`src/rtl/wallace_mac_acc.sv`:
```
// wallace_mac_acc
// Accumulates a fixed window of COUNT unsigned 32-bit products (from
// wallace_16bit.Z) into a saturating ACC_W-bit sum and presents the window
// total on a valid/ready output. It holds that total until the consumer
// takes it.
//
// Ports:
//   clk, rst_n          clock, async active-low reset
//   clr                 synchronous clear of the current window / pending result
//   z_in-side:  Z_in, in_valid, in_ready   product input handshake
//   out-side:   acc_out, ovf, out_valid, out_ready   window result handshake
module wallace_mac_acc #(
    parameter int ACC_W = 40,
    parameter int COUNT = 4
) (
    input  logic             clk,
    input  logic             rst_n,
    input  logic             clr,
    input  logic [31:0]      Z_in,
    input  logic             in_valid,
    output logic             in_ready,
    output logic [ACC_W-1:0] acc_out,
    output logic             out_valid,
    input  logic             out_ready,
    output logic             ovf
);

    typedef enum logic {ACCUM = 1'b0, HOLD = 1'b1} state_t;

    localparam logic [7:0] LAST = 8'(COUNT - 1);

    state_t           state, state_nxt;
    logic [ACC_W-1:0] acc, acc_nxt;
    logic [7:0]       cnt, cnt_nxt;
    logic             sat, sat_nxt;
    logic [ACC_W-1:0] acc_out_q, acc_out_nxt;
    logic             ovf_q, ovf_nxt;
    logic             out_valid_q, out_valid_nxt;

    // One extra bit on the adder so the carry-out is the overflow flag.
    logic [ACC_W:0]   sum;
    logic             step_ovf;
    logic [ACC_W-1:0] sum_sat;
    logic             accept;

    assign sum      = {1'b0, acc} + {{(ACC_W-31){1'b0}}, Z_in};
    assign step_ovf = sum[ACC_W];
    assign sum_sat  = step_ovf ? {ACC_W{1'b1}} : sum[ACC_W-1:0];

    // in_ready decodes the state register only, so no combinational path
    // runs from in_valid or out_ready.
    assign in_ready  = (state == ACCUM);
    assign accept    = in_valid && in_ready;
    assign acc_out   = acc_out_q;
    assign ovf       = ovf_q;
    assign out_valid = out_valid_q;

    always_ff @(posedge clk or negedge rst_n) begin
        if (!rst_n) begin
            state       <= ACCUM;
            acc         <= '0;
            cnt         <= '0;
            sat         <= 1'b0;
            acc_out_q   <= '0;
            ovf_q       <= 1'b0;
            out_valid_q <= 1'b0;
        end else begin
            state       <= state_nxt;
            acc         <= acc_nxt;
            cnt         <= cnt_nxt;
            sat         <= sat_nxt;
            acc_out_q   <= acc_out_nxt;
            ovf_q       <= ovf_nxt;
            out_valid_q <= out_valid_nxt;
        end
    end

    always_comb begin
        state_nxt     = state;
        acc_nxt       = acc;
        cnt_nxt       = cnt;
        sat_nxt       = sat;
        acc_out_nxt   = acc_out_q;
        ovf_nxt       = ovf_q;
        out_valid_nxt = out_valid_q;

        if (clr) begin
            // A product offered in the same cycle is dropped. acc_out keeps
            // its stale value because it is only meaningful with out_valid.
            state_nxt     = ACCUM;
            acc_nxt       = '0;
            cnt_nxt       = '0;
            sat_nxt       = 1'b0;
            ovf_nxt       = 1'b0;
            out_valid_nxt = 1'b0;
        end else begin
            case (state)
                ACCUM: begin
                    if (accept) begin
                        if (cnt == LAST) begin
                            acc_out_nxt   = sum_sat;
                            ovf_nxt       = sat | step_ovf;
                            out_valid_nxt = 1'b1;
                            acc_nxt       = '0;
                            cnt_nxt       = '0;
                            sat_nxt       = 1'b0;
                            state_nxt     = HOLD;
                        end else begin
                            acc_nxt = sum_sat;
                            cnt_nxt = cnt + 8'd1;
                            sat_nxt = sat | step_ovf;
                        end
                    end
                end
                HOLD: begin
                    if (out_ready) begin
                        out_valid_nxt = 1'b0;
                        state_nxt     = ACCUM;
                    end
                end
                default: state_nxt = ACCUM;
            endcase
        end
    end

endmodule

```
`config.mk`:
```
export PLATFORM = asap7
export DESIGN_NAME = wallace_mac_acc
export DESIGN_NICKNAME = d
export VERILOG_FILES = /design/src/rtl/wallace_mac_acc.sv
export SDC_FILE = /design/constraint.sdc
export NUM_CORES = 1
export LEC_CHECK = 0
export BUFFER_PORTS_ARGS = -buffer_cell BUFx4_ASAP7_75t_R
export CAP_MARGIN = 10
export CORE_UTILIZATION = 55
export CORNER = BC
export DETAILED_ROUTE_END_ITERATION = 8
export GPL_TIMING_DRIVEN = 0
export PLACE_DENSITY = 0.77
export SLEW_MARGIN = 20
export SYNTH_ARGS = -nofsm -noshare
export SYNTH_HDL_FRONTEND = slang
export SYNTH_SLANG_ARGS = --single-unit
```
`constraint.sdc`:
```
# times in ps, capacitances in fF
create_clock -name clk -period 900 [get_ports clk]
set_input_delay 180 -clock clk [delete_from_list [all_inputs] [get_ports clk]]
set_output_delay 180 -clock clk [all_outputs]
set_load 5 [all_outputs]
```
======== Word level (Yosys, flattened, before mapping) ========
Index checks and enable logic that the tools add are counted.
storage, ports and cells
  output and inout bits ................... 43
  bits of input ports ..................... 37
  word-level logic and storage cells ...... 51
  register bits after elaboration ......... 92
cells by class
  reductions and logical operators ........ 7
  $add $sub $neg .......................... 2
  mux-type cells .......................... 27
  bitwise gates (word level) .............. 3
  eq/ne operators ......................... 5
operators with widths
  kind                                                                   count
  40-bit two-way mux                                                     5
  40-bit by 32-bit adder with 41-bit output                              1
  8-bit two-way mux                                                      4
  1-bit two-way mux                                                      16
  8-bit by 1-bit adder with 8-bit output, second input constant          1
  8-bit by 2-bit equality test with 1-bit output, second input constant  1
  3-bit by 2-bit != test with 1-bit output, second input constant        2
  3-bit AND reduction                                                    2
  1-bit one-hot mux with 2 select lines                                  2
  4-bit AND reduction                                                    1
  2-bit nonzero test                                                     2
  3-bit != test, second input constant                                   1
  2-bit != test, second input constant                                   1
  1-bit inverter                                                         2
  2-bit AND reduction                                                    1
  1-bit logical AND                                                      1
  1-bit bitwise OR                                                       1

======== Depth between registers and ports, before layout ========
Gate-level depths: netlist of run 1.
  word-level depth ........................ 6
  depth in mapped cells ................... 15
  depth with buffers taken out ............ 12

======== Least setup slack after synthesis of run 1 ========
No wires, ideal clock.
  path kind ............................... input to register
  from .................................... input Z_in[0]
  to ...................................... register acc_out_q[25] (netlist: acc_out[25])
  stages .................................. 15
  required time ........................... 885.3 ps
  arrival time ............................ 431.0 ps
  setup time .............................. 14.7 ps
  path slack .............................. 454.3 ps
  path buffers ............................ 3
  cells stage by stage .................... INVx1 > NOR2x1 > FAx1 > INVx1 > MAJx2 > MAJx2 > AO21x1 > AOI211x1 > OA21x2 > BUFx6f > OR2x2 > BUFx6f > BUFx12f > NAND2x2 > OA22x2
between the ends
  longest elaborated chain between the ends .. 2
ends and longest elaborated chain
  what                                       RTL line  text
  start, declared                            19        input logic [31:0] Z_in,
  40-bit by 32-bit adder with 41-bit output  46        assign sum = {1'b0, acc} + {{(ACC_W-31){1'b0}}, Z_in};
  40-bit two-way mux                         48        assign sum_sat = step_ovf ? {ACC_W{1'b1}} : sum[ACC_W-1:0];
  end signal, assigned                       72        acc_out_q <= acc_out_nxt;
  end, declared                              36        logic [ACC_W-1:0] acc_out_q, acc_out_nxt;
No other way between the ends.
A chain may end at the register's enable or synchronous reset.

======== Worst setup path after layout of run 1 ========
  from .................................... input Z_in[0]
  to ...................................... register acc_out_q[27] (netlist: acc_out[27])
The elaborated chain is that of the path after synthesis.

==> metrics.txt, run 1 <==
status finished, final reports clean; first-pass GRT wire length 3.54 mm; post-layout min period 446 ps; adder-cell area share of the yosys netlist 1.47%; Synth top area share 33.7%; CP Max Fanout 10; antenna cells 0; Synth area leader DFFASRHQNx1; Flop pwr share 31.3%; die height 15.7 um; grt total ovfl 0; clk sinks 92; Worst EP required 936 ps; Hold Fails Final Rpt 0; Clock Latency Late Sink 50 ps; syn avg cell area 0.137 um^2; R2R setup slack 547 ps; Vias 7932; die area 247 um^2; Worst R2R Start acc[0]; largest net degree at the start of global routing 93; DP HPWL 1.73 mm; Via density 7.63; Resize count post-CTS 0; setup ws final 454 ps; post-synth design cell area 103 um^2; Worst Clk Skew 4.10 ps; Setup Fix Bufs, Post-CTS 0; H-tree levels 3; hold_sp acc_out[33]; Logic pwr share 53.7%; simple-gate share of the synthesized area 18.2%; Hold Path Stages 1; I/O pins 80; YS warnings 1; TNS Setup 0 ps; predominant post-synthesis flop cell DFFASRHQNx1; Net Sw Frac 40.2%; max cap viols 0; TritonCTS clock tree done; nets 974; initial core utilization 56.1%; number of setup violations in the final report 0; RSZ-0062 raised after global routing no; worst-margin pin slew 205 ps; Root Buffer BUFx4; fmax 2240 MHz; Area Growth Syn to Fin 15.6%; post-synthesis compound-gate area fraction 28.1%; power per cell area 4710 mW/mm^2; Die W 15.7 um; drt wl/cell 2.17 um; Clock Tree Buf Depth 2; clock-pin slew on the worst setup and hold paths 22 ps; DRT iter0 DRCs 157; Psw 0.000227 W; synthesized netlist cell count 757; Core ar. 184 um^2; Final period util 49.5%; combinational family with the most area after synthesis compound AO/OA/AOI/OAI gates; Worst setup SP type input pin; vias in the first global route 7137; Crit Path Class in -> reg; Max-slew headroom 35.9%; clock share of power 15.1%; sequential-to-total area share from yosys stat 33.7%; number of remaining DRC errors 0; final wirelength 2.25 mm; Leak Pwr 74.1 nW; post-synthesis async set-or-reset flop share 100%; xor and xnor area share after synthesis 10.9%; Site Rows 50; TritonRoute pass-1 iters 5; placer congestion estimate 0.603; synth top area cells DFFASRHQNx1 34%, XNOR2x2 8.2%, AO21x1 5.2%; R2R depth 15; pre-CTS WS 406 ps; Final Max Tran Viols 0; power consumption 0.000564 W; Unique masters post-synth 55; Hold-fix buffers, CTS 0; peak supply drop 1.58 mV; share of cells above drive strength 1 39.3%; worst hold path class reg -> reg; Worst EP arrival 482 ps; #FFs+latches synth 92; Antenna Nets Post-Route 0; IO Port Bufs 77; CTS buffer count 9; fin util 64.9%; CP Capture Type register; Min-Delay Endpoint acc_out[33]; Worst R2R End acc_out[27]; Tot GR Track Use 11.2%; internal power 0.000337 W
[layout by cell type, fill, tap and decap left out, drive strengths merged, types with 2 or more instances in the layout]
cell type    n
NOR3         2
AOI21       44
AO32         8
TIEHI       92
AND3        38
OR4         13
AOI22        4
AOI211       3
DFFASRHQN   92
AO222        2
OAI22        3
NAND3        2
OR2         25
AO221       11
AND4         6
XNOR2       55
INV        105
OAI21       18
OR3         27
MAJ         10
OA211       26
AND2        60
XOR2        15
OA31         2
NOR2         9
OA21        31
AO21        63
AOI221       4
AO31         3
NAND2       21
OA22         7
BUF        117
OA222        2
AO22        16
[sequential cells by signal, indices dropped and copies added (netlist names)]
name and count:
state 1, acc_out 40, out_valid 1, ovf 1, acc 40, cnt 8, sat 1
[metrics by stage]
step                hold slack (ps)  area (um^2)  cells
finish                         38.7          120   1040
global route                   39.8          120   1040
CTS                            38.9          120   1040
detailed placement             38.7          118   1025
global placement               38.6          118   1025
floorplan                      37.2          107    848
[cells by family after synthesis]
group | after synthesis
AOI/OAI and AO/OA | 248
xor gates and xnor gates | 70
adders and majority gates | 11
buffers and inverters | 130
DFF | 92
other | 1
and+or+nand+nor | 205
[routing by layer]
layer	global-route usage, %	up-vias	routed length [um]
M1	-	2898	-
M2	27.3	4455	854
M3	22.7	519	1110
M4	2.23	60	228
M5	2.18	0	57
M6	0	0	0
M7	0	-	0
[worst max-delay path: stages]
cell	delay, ps
BUFx4	17
INVx1	9
NOR2x1	11
FAx1	20
INVx1	13
MAJx2	21
MAJx2	22
AO21x1	21
AOI211x1	31
OA21x2	26
BUFx6f	15
OR2x2	19
BUFx6f	16
BUFx12f	16
NAND2x2	15
OA22x2	19
[power groups by stage]
stage / Combinational, W / Clock (W) / Sequential, W
global placement: 0.000301 / 0 / 0.000180
finish: 0.000303 / 0.0000849 / 0.000176
global route: 0.000314 / 0.0000903 / 0.000178
floorplan: 0.000237 / 0 / 0.000178
CTS: 0.000302 / 0.0000863 / 0.000176
detailed placement: 0.000301 / 0 / 0.000180
[area by class of cell]
class                           instances  area, um^2
Multi-Input combinational cell        534        60.7
Clock inverter                          5       0.437
Fill cell                            1035        64.8
Clock buffer                           10       0.991
Tie cell                               92        4.02
Timing Repair Buffer                   77        7.86
Inverter                              100        4.42
Sequential cell                        92        34.9
Buffer                                 30        3.46
Tap cell                              100        2.92
[cell usage after synthesis, drive strengths merged, types with 3 or more instances]
cell,count
AND2,60
AND3,38
AND4,6
AO21,63
AO22,16
AO221,11
AO31,3
AO32,8
AOI21,44
AOI211,3
AOI22,4
AOI221,4
BUF,30
DFFASRHQN,92
INV,100
MAJ,10
NAND2,21
NOR2,9
OA21,31
OA211,26
OA22,7
OAI21,18
OAI22,3
OR2,25
OR3,27
OR4,13
XNOR2,55
XOR2,15
[how the worst max path moves through the flow]
stage	start	end	slack (ps)
after global routing	Z_in[0]	acc_out[26]	445
final	Z_in[0]	acc_out[27]	454
after CTS	Z_in[0]	acc_out[27]	457
after floorplan	Z_in[0]	acc_out[25]	454
after global placement	Z_in[0]	acc_out[26]	408
after detailed placement	Z_in[0]	acc_out[25]	406
(Power assumes the default switching activity.)
==> run 2, diff against run 1 <==
--- a/config.mk
+++ b/config.mk
@@ -5,13 +5,14 @@
 export SDC_FILE = /design/constraint.sdc
 export NUM_CORES = 1
 export LEC_CHECK = 0
+export ABC_AREA = 1
 export BUFFER_PORTS_ARGS = -buffer_cell BUFx4_ASAP7_75t_R
 export CAP_MARGIN = 10
 export CORE_UTILIZATION = 55
 export CORNER = BC
 export DETAILED_ROUTE_END_ITERATION = 8
 export GPL_TIMING_DRIVEN = 0
-export PLACE_DENSITY = 0.77
+export PLACE_DENSITY = 0.79
 export SLEW_MARGIN = 20
 export SYNTH_ARGS = -nofsm -noshare
 export SYNTH_HDL_FRONTEND = slang
==> constraint.sdc (replaced) <==
# times in ps, capacitances in fF
create_clock -name clk -period 360 [get_ports clk]
set_input_delay 72 -clock clk [delete_from_list [all_inputs] [get_ports clk]]
set_output_delay 72 -clock clk [all_outputs]
set_load 5 [all_outputs]
==> run 2 against run 1 <==
  * Global-route usage is 1.1 points lower
  * Combinational power grew to 3.7 times the previous value
  * Clock power grew to 2.9 times the previous value
  * Synthesized cell count is 17% higher
  * Core utilization is 0.36 points higher
  * Worst hold slack worse by 5.7 ps
  * Final area is 5.4% higher
  * Worst setup slack worse by 390 ps
  * Total power grew to 3.4 times the previous value
  * Area after synthesis is 5.4% higher
  * Cell count is 13% higher
==> metrics.txt, run 2 <==
worst hold path class in -> reg (was reg -> reg); post-synth design cell area 109 um^2 (was 103 um^2); Max-slew headroom 41.1% (was 35.9%); post-layout min period 300 ps; Worst setup SP type register (was input pin); Net Sw Frac 45.2% (was 40.2%); Psw 0.000854 W (was 0.000227 W); synthesized netlist cell count 888 (was 757); Die W 16.1 um (was 15.7 um); Setup Fix Bufs, Post-CTS 0 (unchanged); Clock Tree Buf Depth 2 (unchanged); Leak Pwr 72.7 nW (was 74.1 nW); Core ar. 193 um^2 (was 184 um^2); filler cell count 1145 (was 1035); Multi-input gate area 65.2 um^2 (was 60.7 um^2); Vias 7624 (was 7932); CTS buffer count 9 (unchanged); status finished, final reports clean (unchanged); TNS Setup 0 ps (unchanged); clock share of power 12.8% (was 15.1%); CP Capture Type register (unchanged); nets 1106 (was 974); combinational family with the most area after synthesis simple AND/OR/NAND/NOR gates (was compound AO/OA/AOI/OAI gates); antenna cells 0 (unchanged); Worst EP required 404 ps (was 936 ps); die height 16.1 um (was 15.7 um); Via density 6.49 (was 7.63); RSZ-0062 raised after global routing no (unchanged); pre-CTS WS 29.0 ps (was 406 ps); clk sinks 92 (unchanged); fmax 3330 MHz; DP HPWL 1.71 mm (was 1.73 mm); synth top area cells DFFASRHQNx1 32%, NAND2x1 9.8%, OAI21x1 9.6% (was DFFASRHQNx1 34%, XNOR2x2 8.2%, AO21x1 5.2%); peak supply drop 3.98 mV (was 1.58 mV); Site Rows 51 (was 50); Flop pwr share 28.1% (was 31.3%); fin util 65.2% (was 64.9%); commonest non-fill, non-tap cell in the layout INVx1 (unchanged); Final Max Tran Viols 0 (unchanged); clock-pin slew on the worst setup and hold paths 24 ps (was 22 ps); adder-cell area share of the yosys netlist 0.187% (was 1.47%); DRT iter0 DRCs 145 (was 157); Area Growth Syn to Fin 15.6% (about the same); setup ws final 59.6 ps (was 454 ps); Sequential Area 34.9 um^2 (unchanged); first-pass GRT wire length 3.39 mm (was 3.54 mm); drt wl/cell 1.79 um (was 2.17 um); most common cell in the netlist INVx1 (unchanged); synth cell count leaders 162 x INVx1, 122 x NAND2x1, 92 x DFFASRHQNx1 (was 98 x INVx1, 92 x DFFASRHQNx1, 61 x AO21x1); number of setup violations in the final report 0 (unchanged); share of cells above drive strength 1 26.7% (was 39.3%); predominant post-synthesis flop cell DFFASRHQNx1 (unchanged); syn avg cell area 0.123 um^2 (was 0.137 um^2); power consumption 0.00189 W (was 0.000564 W); xor and xnor area share after synthesis 8.70% (was 10.9%); Worst Clk Skew 4.25 ps (was 4.10 ps); number of remaining DRC errors 0 (unchanged); placer congestion estimate 0.578 (was 0.603); commonest non-fill, non-tap cells in the layout 162 x INVx1, 122 x NAND2x1, 92 x DFFASRHQNx1, 92 x TIEHIx1, 90 x OAI21x1 (was 98 x INVx1, 92 x DFFASRHQNx1, 92 x TIEHIx1, 87 x BUFx4, 61 x AO21x1); #FFs+latches synth 92 (unchanged); grt total ovfl 0 (unchanged); Worst EP arrival 344 ps (was 482 ps); Clock Latency Late Sink 51 ps (was 50 ps); H-tree levels 3 (unchanged); post-synthesis compound-gate area fraction 24.5% (was 28.1%); Resize count post-CTS 0 (unchanged); Unique masters post-synth 35 (was 55); sequential-to-total area share from yosys stat 32.0% (was 33.7%); largest net degree at the start of global routing 93 (unchanged); CP Max Fanout 9 (was 10); Crit Path Class reg -> reg (was in -> reg); die area 259 um^2 (was 247 um^2); I/O pins 80 (unchanged); simple-gate share of the synthesized area 26.4% (was 18.2%); Logic pwr share 59.1% (was 53.7%); IO Port Bufs 78 (was 77); Hold Fails Final Rpt 0 (unchanged); TritonCTS clock tree done (unchanged); initial core utilization 56.4% (was 56.1%); power per cell area 15000 mW/mm^2 (was 4710 mW/mm^2); internal power 0.00103 W (was 0.000337 W); Synth top area share 32.0% (was 33.7%); max cap viols 0 (unchanged); Root Buffer BUFx4 (unchanged); Antenna Nets Post-Route 0 (unchanged); YS warnings 1 (unchanged); TritonRoute pass-1 iters 3 (was 5); final wirelength 2.10 mm (was 2.25 mm); Hold-fix buffers, CTS 0 (unchanged); Tot GR Track Use 10.1% (was 11.2%); post-synthesis async set-or-reset flop share 100% (unchanged); Synth area leader DFFASRHQNx1 (unchanged); Final period util 83.5%; worst-margin pin slew 188 ps (was 205 ps); vias in the first global route 7188 (was 7137)
run 2: kinds of logic (layout without fill, tap and decap cells):
family,after synthesis,count (layout)
and+or+nand+nor,323,323
AOI/OAI and AO/OA,226,226
buffers and inverters,186,280
DFF,92,92
xor gates and xnor gates,59,59
adders and majority gates,1,1
other,1,92
run 2: final cells by class:
class | count | area share, %
buffer | 19 | 1.21
clock buffer | 11 | 0.971
clock inverter | 5 | 0.728
inverter | 167 | 5.85
multi-input combinational | 609 | 51.7
sequential | 92 | 27.7
tap | 102 | 2.36
tie | 92 | 3.19
timing repair buffer | 78 | 6.31
run 2: critical path, stage by stage (launching register included):
cell and delay, ps:
DFFASRHQNx1 51, INVx1 10, NAND2x1 12, INVx1 10, FAx1 32, NOR2x1 19, OAI21x1 20, OAI21x1 16
NAND2x2 15, AOI21x1 15, OAI21x1 28, INVx2 26, NOR2x1 20, OAI22x1 12
run 2: stage by stage:
| step | instances | instance area, um^2 | hold WS (ps) |
|---|---|---|---|
| floorplan | 979 | 113 | 36.9 |
| global placement | 1159 | 124 | 38.3 |
| detailed placement | 1159 | 124 | 38.5 |
| CTS | 1175 | 126 | 32.4 |
| global route | 1175 | 126 | 30.0 |
| finish | 1175 | 126 | 33.0 |
run 2: power groups by stage:
stage	clock network, W	logic (W)	registers, W
4_1_cts	0.000244	0.00112	0.000531
3_5_place_dp	0	0.00112	0.000540
3_3_place_gp	0	0.00111	0.000539
2_1_floorplan	0	0.000905	0.000531
6_report	0.000242	0.00112	0.000530
5_1_grt	0.000256	0.00116	0.000537
run 2: path summary, 6_finish.rpt:
kind / slack [ps] / endpoint / from / depth (start not counted)
worst max-delay path: 60 / acc[17] / acc[0] / 13
worst min-delay path: 33 / out_valid / out_ready / 2
worst max register to register: 60 / acc[17] / acc[0] / 13
worst min register to register: 39 / acc_out[24] / acc_out[24] / 1
max in group asynchronous: 262 / acc[7] / rst_n / 1
min in group asynchronous: 46 / acc_out[36] / rst_n / 1
run 2: layer usage:
metal	track usage (%)	vias to the layer above	routed length, um
M7	0	-	0
M1	-	3038	-
M5	2.41	0	52
M2	24.0	4157	808
M3	20.5	378	1040
M6	0	0	0
M4	2.21	51	203
==> run 3, diff against run 2 <==
--- a/config.mk
+++ b/config.mk
@@ -12,7 +12,7 @@
 export CORNER = BC
 export DETAILED_ROUTE_END_ITERATION = 8
 export GPL_TIMING_DRIVEN = 0
-export PLACE_DENSITY = 0.79
+export PLACE_DENSITY = 0.77
 export SLEW_MARGIN = 20
 export SYNTH_ARGS = -nofsm -noshare
 export SYNTH_HDL_FRONTEND = slang
==> constraint.sdc (replaced) <==
# times in ps, capacitances in fF
create_clock -name clk -period 300 [get_ports clk]
set_input_delay 60 -clock clk [delete_from_list [all_inputs] [get_ports clk]]
set_output_delay 60 -clock clk [all_outputs]
set_load 5 [all_outputs]
==> run 3 against run 2 <==
  * Fmax rose by 4.9%
  * Global-route usage fell by 0.066 points
  * Worst setup slack got worse by 46 ps
  * Critical path depth did not move
  * Sequential power rose by 20%
  * Final area rose by 0.37%
  * Largest cell class unchanged
  * Register-to-register slack got worse by 46 ps
==> metrics.txt, run 3 (synthesis results as in run 2) <==
status finished, final reports clean (unchanged); TritonRoute pass-1 iters 3 (unchanged); peak supply drop 4.59 mV (was 3.98 mV); nets 1109 (was 1106); critical path, cell by cell INVx1, NAND2x1, INVx1, FAx1, NOR2x1, OAI21x1, OAI21x1, NAND2x2, AOI21x1, OAI21x1, BUFx2, AND2x2, OAI22x1 (was INVx1, NAND2x1, INVx1, FAx1, NOR2x1, OAI21x1, OAI21x1, NAND2x2, AOI21x1, OAI21x1, INVx2, NOR2x1, OAI22x1); IO Port Bufs 78 (unchanged); Final period util 95.5% (was 83.5%); Worst setup SP type register (unchanged); CP Capture Type register (unchanged); CTS buffer count 9 (unchanged); vias in the first global route 7384 (was 7188); Worst Clk Skew 5.75 ps (was 4.25 ps); number of setup violations in the final report 0 (unchanged); fmax 3490 MHz (was 3330 MHz); Site Rows 51 (unchanged); Hold Path Stages 2 (unchanged); placer congestion estimate 0.588 (was 0.578); commonest non-fill, non-tap cells in the layout 162 x INVx1, 122 x NAND2x1, 92 x DFFASRHQNx1, 92 x TIEHIx1, 90 x OAI21x1 (unchanged); final wirelength 2.08 mm (was 2.10 mm); RSZ-0062 raised after global routing no (unchanged); Worst R2R Start acc[0] (unchanged); Root Buffer BUFx4 (unchanged); die height 16.1 um (unchanged); power per cell area 18000 mW/mm^2 (was 15000 mW/mm^2); I/O pins 80 (unchanged); R2R setup slack 14 ps (was 60 ps); Area Growth Syn to Fin 16.1% (was 15.6%); clk sinks 92 (unchanged); antenna cells 0 (unchanged); crit-path max cell delay 46 ps (was 51 ps); CP Max Fanout 10 (was 9); Min-Delay Endpoint cnt[1] (was out_valid); commonest non-fill, non-tap cell in the layout INVx1 (unchanged); share of cells above drive strength 1 27.0% (was 26.7%); setup ws final 13.6 ps (was 59.6 ps); Leak Pwr 73.3 nW (was 72.7 nW); Sequential Area 34.9 um^2 (unchanged); CP delay by family, top compound AO/OA/AOI/OAI gates (unchanged); die area 259 um^2 (unchanged); initial core utilization 56.4% (unchanged); hold_sp clr (was out_ready); drt wl/cell 1.76 um (was 1.79 um); DP HPWL 1.68 mm (was 1.71 mm); DRT iter0 DRCs 73 (was 145); Clock Latency Late Sink 52 ps (was 51 ps); number of remaining DRC errors 0 (unchanged); pre-CTS WS -19.5 ps (was 29.0 ps); Worst EP required 343 ps (was 404 ps); Die W 16.1 um (unchanged); Vias 7700 (was 7624); worst hold path class in -> reg (unchanged); Crit Path Class reg -> reg (unchanged); R2R depth 13 (unchanged); Worst R2R End acc[8] (was acc[17]); max cap viols 0 (unchanged); Final Max Tran Viols 0 (unchanged); clock-pin slew on the worst setup and hold paths 27 ps (was 24 ps); CP bufs+invs 3 (unchanged); power consumption 0.00228 W (was 0.00189 W); post-layout min period 286 ps (was 300 ps); first-pass GRT wire length 3.43 mm (was 3.39 mm); grt total ovfl 0 (unchanged); TritonCTS clock tree done (unchanged); Hold Fails Final Rpt 0 (unchanged); Worst EP arrival 330 ps (was 344 ps); filler cell count 1127 (was 1145); largest net degree at the start of global routing 93 (unchanged); Antenna Nets Post-Route 0 (unchanged); Core ar. 193 um^2 (unchanged); Tot GR Track Use 10.0% (was 10.1%); CP dominant cell by count OAI21x1 (unchanged); worst-margin pin slew 200 ps (was 188 ps); Clock Tree Buf Depth 2 (unchanged); Via density 6.54 (was 6.49); Multi-input gate area 65.2 um^2 (unchanged); Max-slew headroom 37.6% (was 41.1%); H-tree levels 3 (unchanged); Slowest-stage cell, CP DFFASRHQNx1 (unchanged)
==> run 3: changes by cell type in the layout (fill, tap and decap cells not counted) <==
cell / delta
BUFx3: +2
BUFx12: +1
BUFx4f: +1
CKINVDCx5p33: +1
CKINVDCx6p67: -1
INVx2: -1
INVx3: -1
INVx5: +1
==> run 3: report_power, final <==
group	switching, W	internal, W
combinational	0.000751	0.000588
sequential	0.0000923	0.000543
clock	0.000176	0.000133
total	0.00102	0.00126
==> run 3: through the flow <==
step	setup TNS [ps]	cell area, um^2	std cells	util (%)	hold slack [ps]
final	0	127	1178	65.5	21.5
after floorplan	0	113	979	-	36.9
after global placement	-1129	124	1159	64.1	38.3
after global routing	0	127	1178	65.5	20.0
after detailed placement	-1215	124	1159	64.1	38.4
after CTS	0	126	1176	65.4	21.2
==> run 3: final cells by class <==
type                       instances  share of cell area [%]
timing repair buffer              81                    6.50
buffer                            19                    1.23
multi-input combinational        609                    51.5
sequential                        92                    27.6
clock inverter                     4                   0.668
tie                               92                    3.18
tap                              102                    2.35
inverter                         167                    5.84
clock buffer                      12                    1.15
==> run 3: how the worst max path moves through the flow <==
stage | from | end | slack (ps) | depth (start not counted)
2_1_floorplan | Z_in[0] | acc[37] | 27 | 13
3_3_place_gp | Z_in[0] | acc[10] | -18 | 13
3_5_place_dp | Z_in[0] | acc[10] | -19 | 13
4_1_cts | acc[0] | acc[8] | 10 | 13
5_1_grt | acc[0] | acc[8] | 4 | 13
6_report | acc[0] | acc[8] | 14 | 13
==> run 3: timing repair <==
item	in CTS	in global routing
setup buffers	1	2
cloned	0	0
resized for setup	0	2
pin swaps	1	1
hold buffers	0	0
setup endpoints to repair	8	61
==> run 3: metal layers <==
metal / routed length [um] / track usage, % / part of all wire [%]
M3: 1020 / 20.5 / 49
M4: 179 / 2.45 / 8.6
M7: 0 / 0 / 0
M5: 48 / 1.92 / 2.3
M2: 824 / 23.8 / 40
M6: 0 / 0 / 0
